===== src/rtl/mult_seq_ctrl.sv =====
// mult_seq_ctrl: radix-2 shift-add sequencer for MULT/MULTU producing a {HI,LO} product
module mult_seq_ctrl #(
  parameter int WIDTH = 32,
  parameter int CNT_W = $clog2(WIDTH + 1)
) (
  input  logic               i_clk,
  input  logic               i_rst_n,
  input  logic               i_start,
  input  logic               i_signed,
  input  logic [WIDTH-1:0]   i_a,
  input  logic [WIDTH-1:0]   i_b,
  output logic               o_busy,
  output logic               o_done,
  output logic [2*WIDTH-1:0] o_product
);
  typedef enum logic [1:0] {S_IDLE, S_CALC, S_FIX, S_DONE} state_t;
  state_t               r_state;
  logic [CNT_W-1:0]     r_count;
  logic [WIDTH-1:0]     r_mcand;
  logic [WIDTH-1:0]     r_mplr;
  logic [WIDTH:0]       r_acc;
  logic                 r_neg;
  logic                 r_busy;
  logic                 r_done;
  logic [2*WIDTH-1:0]   r_product;
  logic [WIDTH:0]       w_sum;
  logic [2*WIDTH-1:0]   w_mag;
  // partial sum for this step; the carry lands in bit WIDTH
  always_comb begin
    w_sum = r_acc + {1'b0, r_mplr[0] ? r_mcand : '0};
    w_mag = {r_acc[WIDTH-1:0], r_mplr};
  end
  // FSM, datapath registers and registered Busy/Done/Product
  always_ff @(posedge i_clk) begin
    if (!i_rst_n) begin
      r_state   <= S_IDLE;
      r_count   <= '0;
      r_mcand   <= '0;
      r_mplr    <= '0;
      r_acc     <= '0;
      r_neg     <= 1'b0;
      r_busy    <= 1'b0;
      r_done    <= 1'b0;
      r_product <= '0;
    end else begin
      case (r_state)
        S_IDLE: if (i_start) begin
          r_mcand <= (i_signed && i_a[WIDTH-1]) ? -i_a : i_a;
          r_mplr  <= (i_signed && i_b[WIDTH-1]) ? -i_b : i_b;
          r_neg   <= i_signed & (i_a[WIDTH-1] ^ i_b[WIDTH-1]);
          r_acc   <= '0;
          r_count <= CNT_W'(WIDTH);
          r_busy  <= 1'b1;
          r_state <= S_CALC;
        end
        S_CALC: begin
          {r_acc, r_mplr} <= {1'b0, w_sum, r_mplr[WIDTH-1:1]};
          r_count         <= r_count - 1'b1;
          if (r_count == CNT_W'(1)) r_state <= S_FIX;
        end
        S_FIX: begin
          r_product <= r_neg ? -w_mag : w_mag;
          r_busy    <= 1'b0;
          r_done    <= 1'b1;
          r_state   <= S_DONE;
        end
        default: begin
          r_done  <= 1'b0;
          r_state <= S_IDLE;
        end
      endcase
    end
  end
  assign o_busy    = r_busy;
  assign o_done    = r_done;
  assign o_product = r_product;
endmodule


===== config.mk =====
export PLATFORM = ihp-sg13g2
export DESIGN_NAME = mult_seq_ctrl
export DESIGN_NICKNAME = d
export VERILOG_FILES = /design/src/rtl/mult_seq_ctrl.sv
export SDC_FILE = /design/constraint.sdc
export NUM_CORES = 1
export LEC_CHECK = 0
export BUFFER_PORTS_ARGS = -buffer_cell sg13g2_buf_4
export CORE_ASPECT_RATIO = 0.8
export CORE_UTILIZATION = 35
export CTS_CLUSTER_DIAMETER = 40
export DETAILED_ROUTE_END_ITERATION = 7
export GPL_ROUTABILITY_DRIVEN = 0
export SYNTH_ARGS = -nofsm -noshare
export SYNTH_HDL_FRONTEND = slang
export SYNTH_SLANG_ARGS = --single-unit

===== constraint.sdc =====
create_clock -name i_clk -period 5.5 [get_ports i_clk]
set_input_delay 1.1 -clock i_clk [delete_from_list [all_inputs] [get_ports i_clk]]
set_output_delay 1.1 -clock i_clk [all_outputs]
set_load 0.02 [all_outputs]

---- Yosys cells after proc, flatten, opt, wreduce, memory -nomap -nowiden ----
Index checks and enable logic that the tools add are counted.
W data, S select, Z words.
word-level totals
  output and inout bits ................... 66
  input port bits ......................... 68
  register bits after elaboration ......... 172
  logic and storage cells ................. 47
cells by class
  muxes and demuxes ....................... 16
  $add $sub $neg .......................... 5
  equal/unequal tests ..................... 5
  reductions and logical operators ........ 10
  bitwise logic cells ..................... 2
operators by type and width
  operator               count
  $mux W32               4
  $pmux W33 S2           1
  $mux W64               1
  $neg A32 Y32           2
  $neg A64 Y64           1
  $pmux W32 S2           1
  $add A33 B32 Y33       1
  $mux W33               1
  $pmux W6 S2            1
  $reduce_and A2 Y1      4
  $eq A6 B1 Y1 const B   1
  $mux W6                1
  $pmux W2 S3            1
  $sub A6 B1 Y6 const B  1
  $mux W2                2
  $ne A2 B2 Y1 const B   2
  $pmux W1 S2            2
  $reduce_bool A2 Y1     2
  $eq A2 B1 Y1 const B   1
  $eq A2 B2 Y1 const B   1
  $logic_and A1 B1 Y1    2
  $logic_not A2 Y1       1
  $reduce_or A2 Y1       1
  $and A1 B1 Y1          1
  other kinds (2)        2

---- Longest topological paths before layout ----
  depth after elaboration ................. 4
  gate-level depth with buffers ........... 14
  gate-level depth less buffers ........... 11

---- Least setup slack after synthesis ----
Ideal clock, no wire load.
  kind .................................... input to register
  start point ............................. input i_b[0]
  end point ............................... register r_mplr[31]
  data arrival time ....................... 2.851 ns
  setup slack ............................. 2.525 ns
  cell stages on the path ................. 14
  setup time .............................. 0.124 ns
  path buffers ............................ 3
  required time ........................... 5.376 ns
  cell sequence ........................... nor4_1 > and4_1 > buf_1 > nand4_1 > buf_1 > or4_1 > or3_1 > buf_1 > nand2b_1 > or3_1 > or3_1 > o21ai_1 > nand3_1 > a21oi_1
between the ends
  longest elaborated chain between the ends .. 4
RTL lines
  what                  line  source
  from (decl)           11    input logic [WIDTH-1:0] i_b,
  $neg A32 Y32          49    r_mplr <= (i_signed && i_b[WIDTH-1]) ? -i_b : i_b;
  $mux W32              49
  $mux W32              47    S_IDLE: if (i_start) begin
  $pmux W32 S2          46    case (r_state)
  to (signal assigned)  49
  to (signal assigned)  57    {r_acc, r_mplr} <= {1'b0, w_sum, r_mplr[WIDTH-1:1]};
  to (decl)             20    logic [WIDTH-1:0] r_mplr;
Every way passes these cells. The select of a mux whose other input is x is not followed.
A chain may end at the register's enable or synchronous reset.

---- Worst setup path in the final report ----
  start point ............................. register r_mplr[1]
  end point ............................... register r_product[63], in the netlist o_product[63]
between the ends
  longest elaborated chain between the ends .. 2
RTL lines
  what                  line  source
  $neg A64 Y64          62    r_product <= r_neg ? -w_mag : w_mag;
  $mux W64              62
  to (signal assigned)  62
  to (decl)             25    logic [2*WIDTH-1:0] r_product;
Every way passes these cells.

==> metrics.md <==
| Metric | Value |
|---|---|
| Drt total wl | `52,000 um` |
| Element type at the critical path start | `flip-flop` |
| CP Cell Sequence | `or4_1 > nor4_2 > nand4_1 > or4_1 > nor4_2 > nand4_1 > nand2b_1 > or3_1 > o21ai_1 > xor2_1 > o21ai_1` |
| Pin count of the biggest net entering global routing | `17` |
| Clock Sinks | `171` |
| Drt via density | `5.98` |
| Reg2reg setup slack | `2.47 ns` |
| DRT iter0 DRCs | `644` |
| Failing checks | `fanout limit` |
| Overall die width | `315 um` |
| Die area | `81,500 um2` |
| Slowest-stage cell, CP | `nand4_1` |
| Effective utilization at floorplan | `35.8%` |
| Worst Hold Depth | `2` |
| Initial antenna violation count | `0` |
| Period minus WS final | `3.03 ns` |
| Final HPWL DP | `41,300 um` |
| R2R depth | `11` |
| Pre-antenna DRT Iters | `5` |
| Layout Nets | `2,029` |
| Post-layout util | `44.4%` |
| Residual DRC | `0` |
| RSZ-0062 raised after global routing | `no` |
| Worst R2R Start | `r_mplr[1]$_SDFFE_PN0P_` |
| Hold Path Class | `reg2reg` |
| Fmax achieved | `330 MHz` |
| FF+latch count, synth | `171` |
| Crit Path Category | `reg2reg` |
| Vias after detailed routing | `11,772` |
| Commonest non-fill, non-tap cells in the layout | `nor2_1, nand2_1, o21ai_1` |
| Core area | `61,200 um2` |
| Tapcell count | `0` |
| Max-fanout violation count | `1` |
| Part of the cycle the worst path needs | `55.1%` |
| Total grt overflow | `0` |
| TritonCTS clock tree | `done` |
| Req. time, crit path | `5.67 ns` |
| Worst-case hold path end point | `o_product[48]$_SDFFE_PN0P_` |
| Area growth syn-to-layout | `24.1%` |
| Final Hold Viols | `0` |
| Worst path arrival time | `3.20 ns` |
| Cells after synthesis | `1,626` |
| Worst Setup End Kind | `flip-flop` |
| Top-area cell type share of the netlist area | `38.2%` |
| IO Pins | `134` |
| Final Max Tran Viols | `0` |
| # hold bufs at CTS | `0` |
| Final setup fails | `0` |
| Skew-Pair Late Insertion Delay | `0.29 ns` |
| Rel. slew slack | `80.6%` |
| Die height | `259 um` |
| Root Driver | `buf_16` |
| WHS | `0.282 ns` |
| Worst Max-Slew Pin Slew | `0.487 ns` |
| Max FO, Critical Path | `8` |
| Pwr dens | `160 nW/um2` |
| Netlist cell types | `30` |
| Post-cts sizing count | `0` |
| Clock Path Buffers | `3` |
| Post CTS Setup Buffer Count | `0` |
| Port Buf Inserts | `133` |
| WL per Instance | `26.4 um` |
| Area leader, netlist | `dfrbpq_1` |
| Outcome | `complete, but fails checks` |
| Cts bufs inserted | `49` |
| Leakage | `2.27 uW` |
| FP Rows | `58` |
| Peak supply drop | `5.79 mV` |
| Commonest non-fill, non-tap cell in the layout | `nor2_1` |
| Synth warn | `1` |
| Share of cells above drive strength 1 | `9.39%` |
| Cell Area, Synth | `21,900 um2` |
| # diodes | `0` |
| Mean area per synthesized cell | `13.5 um2` |
| Dominant cells by area after synthesis | `dfrbpq_1, o21ai_1, xnor2_1, nor2_1, nand2_1` |
| Clk_skew | `0.00573 ns` |
| Setup TNS | `0 ns` |
| Seq/Total Area, Yosys | `38.2%` |
| H-tree depth | `5` |
| CP peak stage delay | `0.48 ns` |
| HP Start | `o_product[48]$_SDFFE_PN0P_` |
| Total GRT Usage | `8.35%` |
| Max_cap viols | `0` |
| # fillers | `3,805` |
| Antenna Nets Post-Route | `0` |
| Number of global-route vias before repair | `11,846` |
| CTS clk-pin slew, worst paths | `0.02 ns` |
| Global-route wire length before repair | `80,200 um` |
| Reg2reg end | `o_product[63]$_SDFFE_PN0P_` |
[per-stage QoR]
step / instance area [um2] / instances / power, uW / setup WS, ns
floorplan: 23100 / 1796 / 2320 / 2.53
global placement: 24900 / 1910 / 2540 / 2.27
detailed placement: 24900 / 1910 / 2550 / 2.21
CTS: 27200 / 1970 / 4360 / 2.46
global route: 27200 / 1970 / 4510 / 2.21
finish: 27200 / 1970 / 4350 / 2.47
[area by class of cell]
type                            count  area [um2]  area share [%]
Clock buffer                       49        2220            8.17
Clock inverter                     11        59.9           0.220
Inverter                           53         288            1.06
Multi-Input combinational cell   1252       12100            44.6
Sequential cell                   171        8380            30.8
Tie cell                          171        1240            4.56
Timing Repair Buffer              263        2870            10.6
[logic make-up (layout without fill, tap and decap cells)]
family	Yosys count	in the layout	synth area share, %
AO/OA/AOI/OAI	384	384	17.1
AND/OR/NAND/NOR	688	688	26.4
flip-flops	171	171	38.2
buffers and inverters	202	376	6.34
XOR/XNOR	180	180	11.9
other	1	171	0.0331
[critical path: cells and delay by family (launching register included)]
family	cells	cell delay, ns
DFF	1	0.22
xor gates and xnor gates	1	0.13
and+or+nand+nor	8	2.39
AOI/OAI and AO/OA	2	0.16
[registers in the layout (all words and copies together) (netlist names)]
signal     flops
o_busy         1
o_done         1
o_product     64
r_acc         32
r_count        6
r_mcand       32
r_mplr        32
r_neg          1
r_state        2
[how the worst max path moves through the flow]
| stage | startpoint | endpoint | slack (ns) | depth (start not counted) |
|---|---|---|---|---|
| CTS | r_mplr[1]$_SDFFE_PN0P_ | o_product[63]$_SDFFE_PN0P_ | 2.46 | 11 |
| floorplan | i_b[0] | r_mplr[31]$_SDFFE_PN0P_ | 2.53 | 14 |
| global route | r_mplr[1]$_SDFFE_PN0P_ | o_product[63]$_SDFFE_PN0P_ | 2.21 | 11 |
| detailed placement | i_b[0] | r_mplr[31]$_SDFFE_PN0P_ | 2.21 | 12 |
| finish | r_mplr[1]$_SDFFE_PN0P_ | o_product[63]$_SDFFE_PN0P_ | 2.47 | 11 |
| global placement | i_a[0] | r_mcand[31]$_SDFFE_PN0P_ | 2.27 | 12 |
[synth_stat cells]
| library cell | number |
|---|---|
| nor2_1 | 202 |
| nand2_1 | 186 |
| o21ai_1 | 180 |
| dfrbpq_1 | 171 |
| buf_1 | 144 |
| xnor2_1 | 112 |
| a21oi_1 | 106 |
| nor3_1 | 83 |
| a22oi_1 | 69 |
| xor2_1 | 68 |
| inv_1 | 53 |
| nand3_1 | 38 |
| or2_1 | 32 |
| and2_1 | 28 |
| nand2b_1 | 23 |
| nor2b_1 | 22 |
| nor4_1 | 22 |
| a221oi_1 | 19 |
| or3_1 | 15 |
| nand4_1 | 12 |
| a21o_1 | 10 |
| and3_1 | 9 |
| or4_1 | 8 |
| nand3b_1 | 4 |
| buf_2 | 3 |
| buf_4 | 2 |
| nor4_2 | 2 |
| and4_1 | 1 |
| nand2_2 | 1 |
| tiehi | 1 |
[per-layer routing]
layer,vias up,GRT usage [%],wire length (um)
Metal4,2,0.191,1870
Metal1,6143,-,-
Metal5,-,0,10
Metal3,322,13.8,23700
Metal2,5305,19.9,26400
[where the power goes]
part / total, uW / switching (uW) / internal (uW)
combinational: 617 / 383 / 234
clock: 1810 / 507 / 1300
sequential: 1930 / 89.9 / 1840
total: 4350 / 980 / 3370
Power figures use the tool's default switching activity.
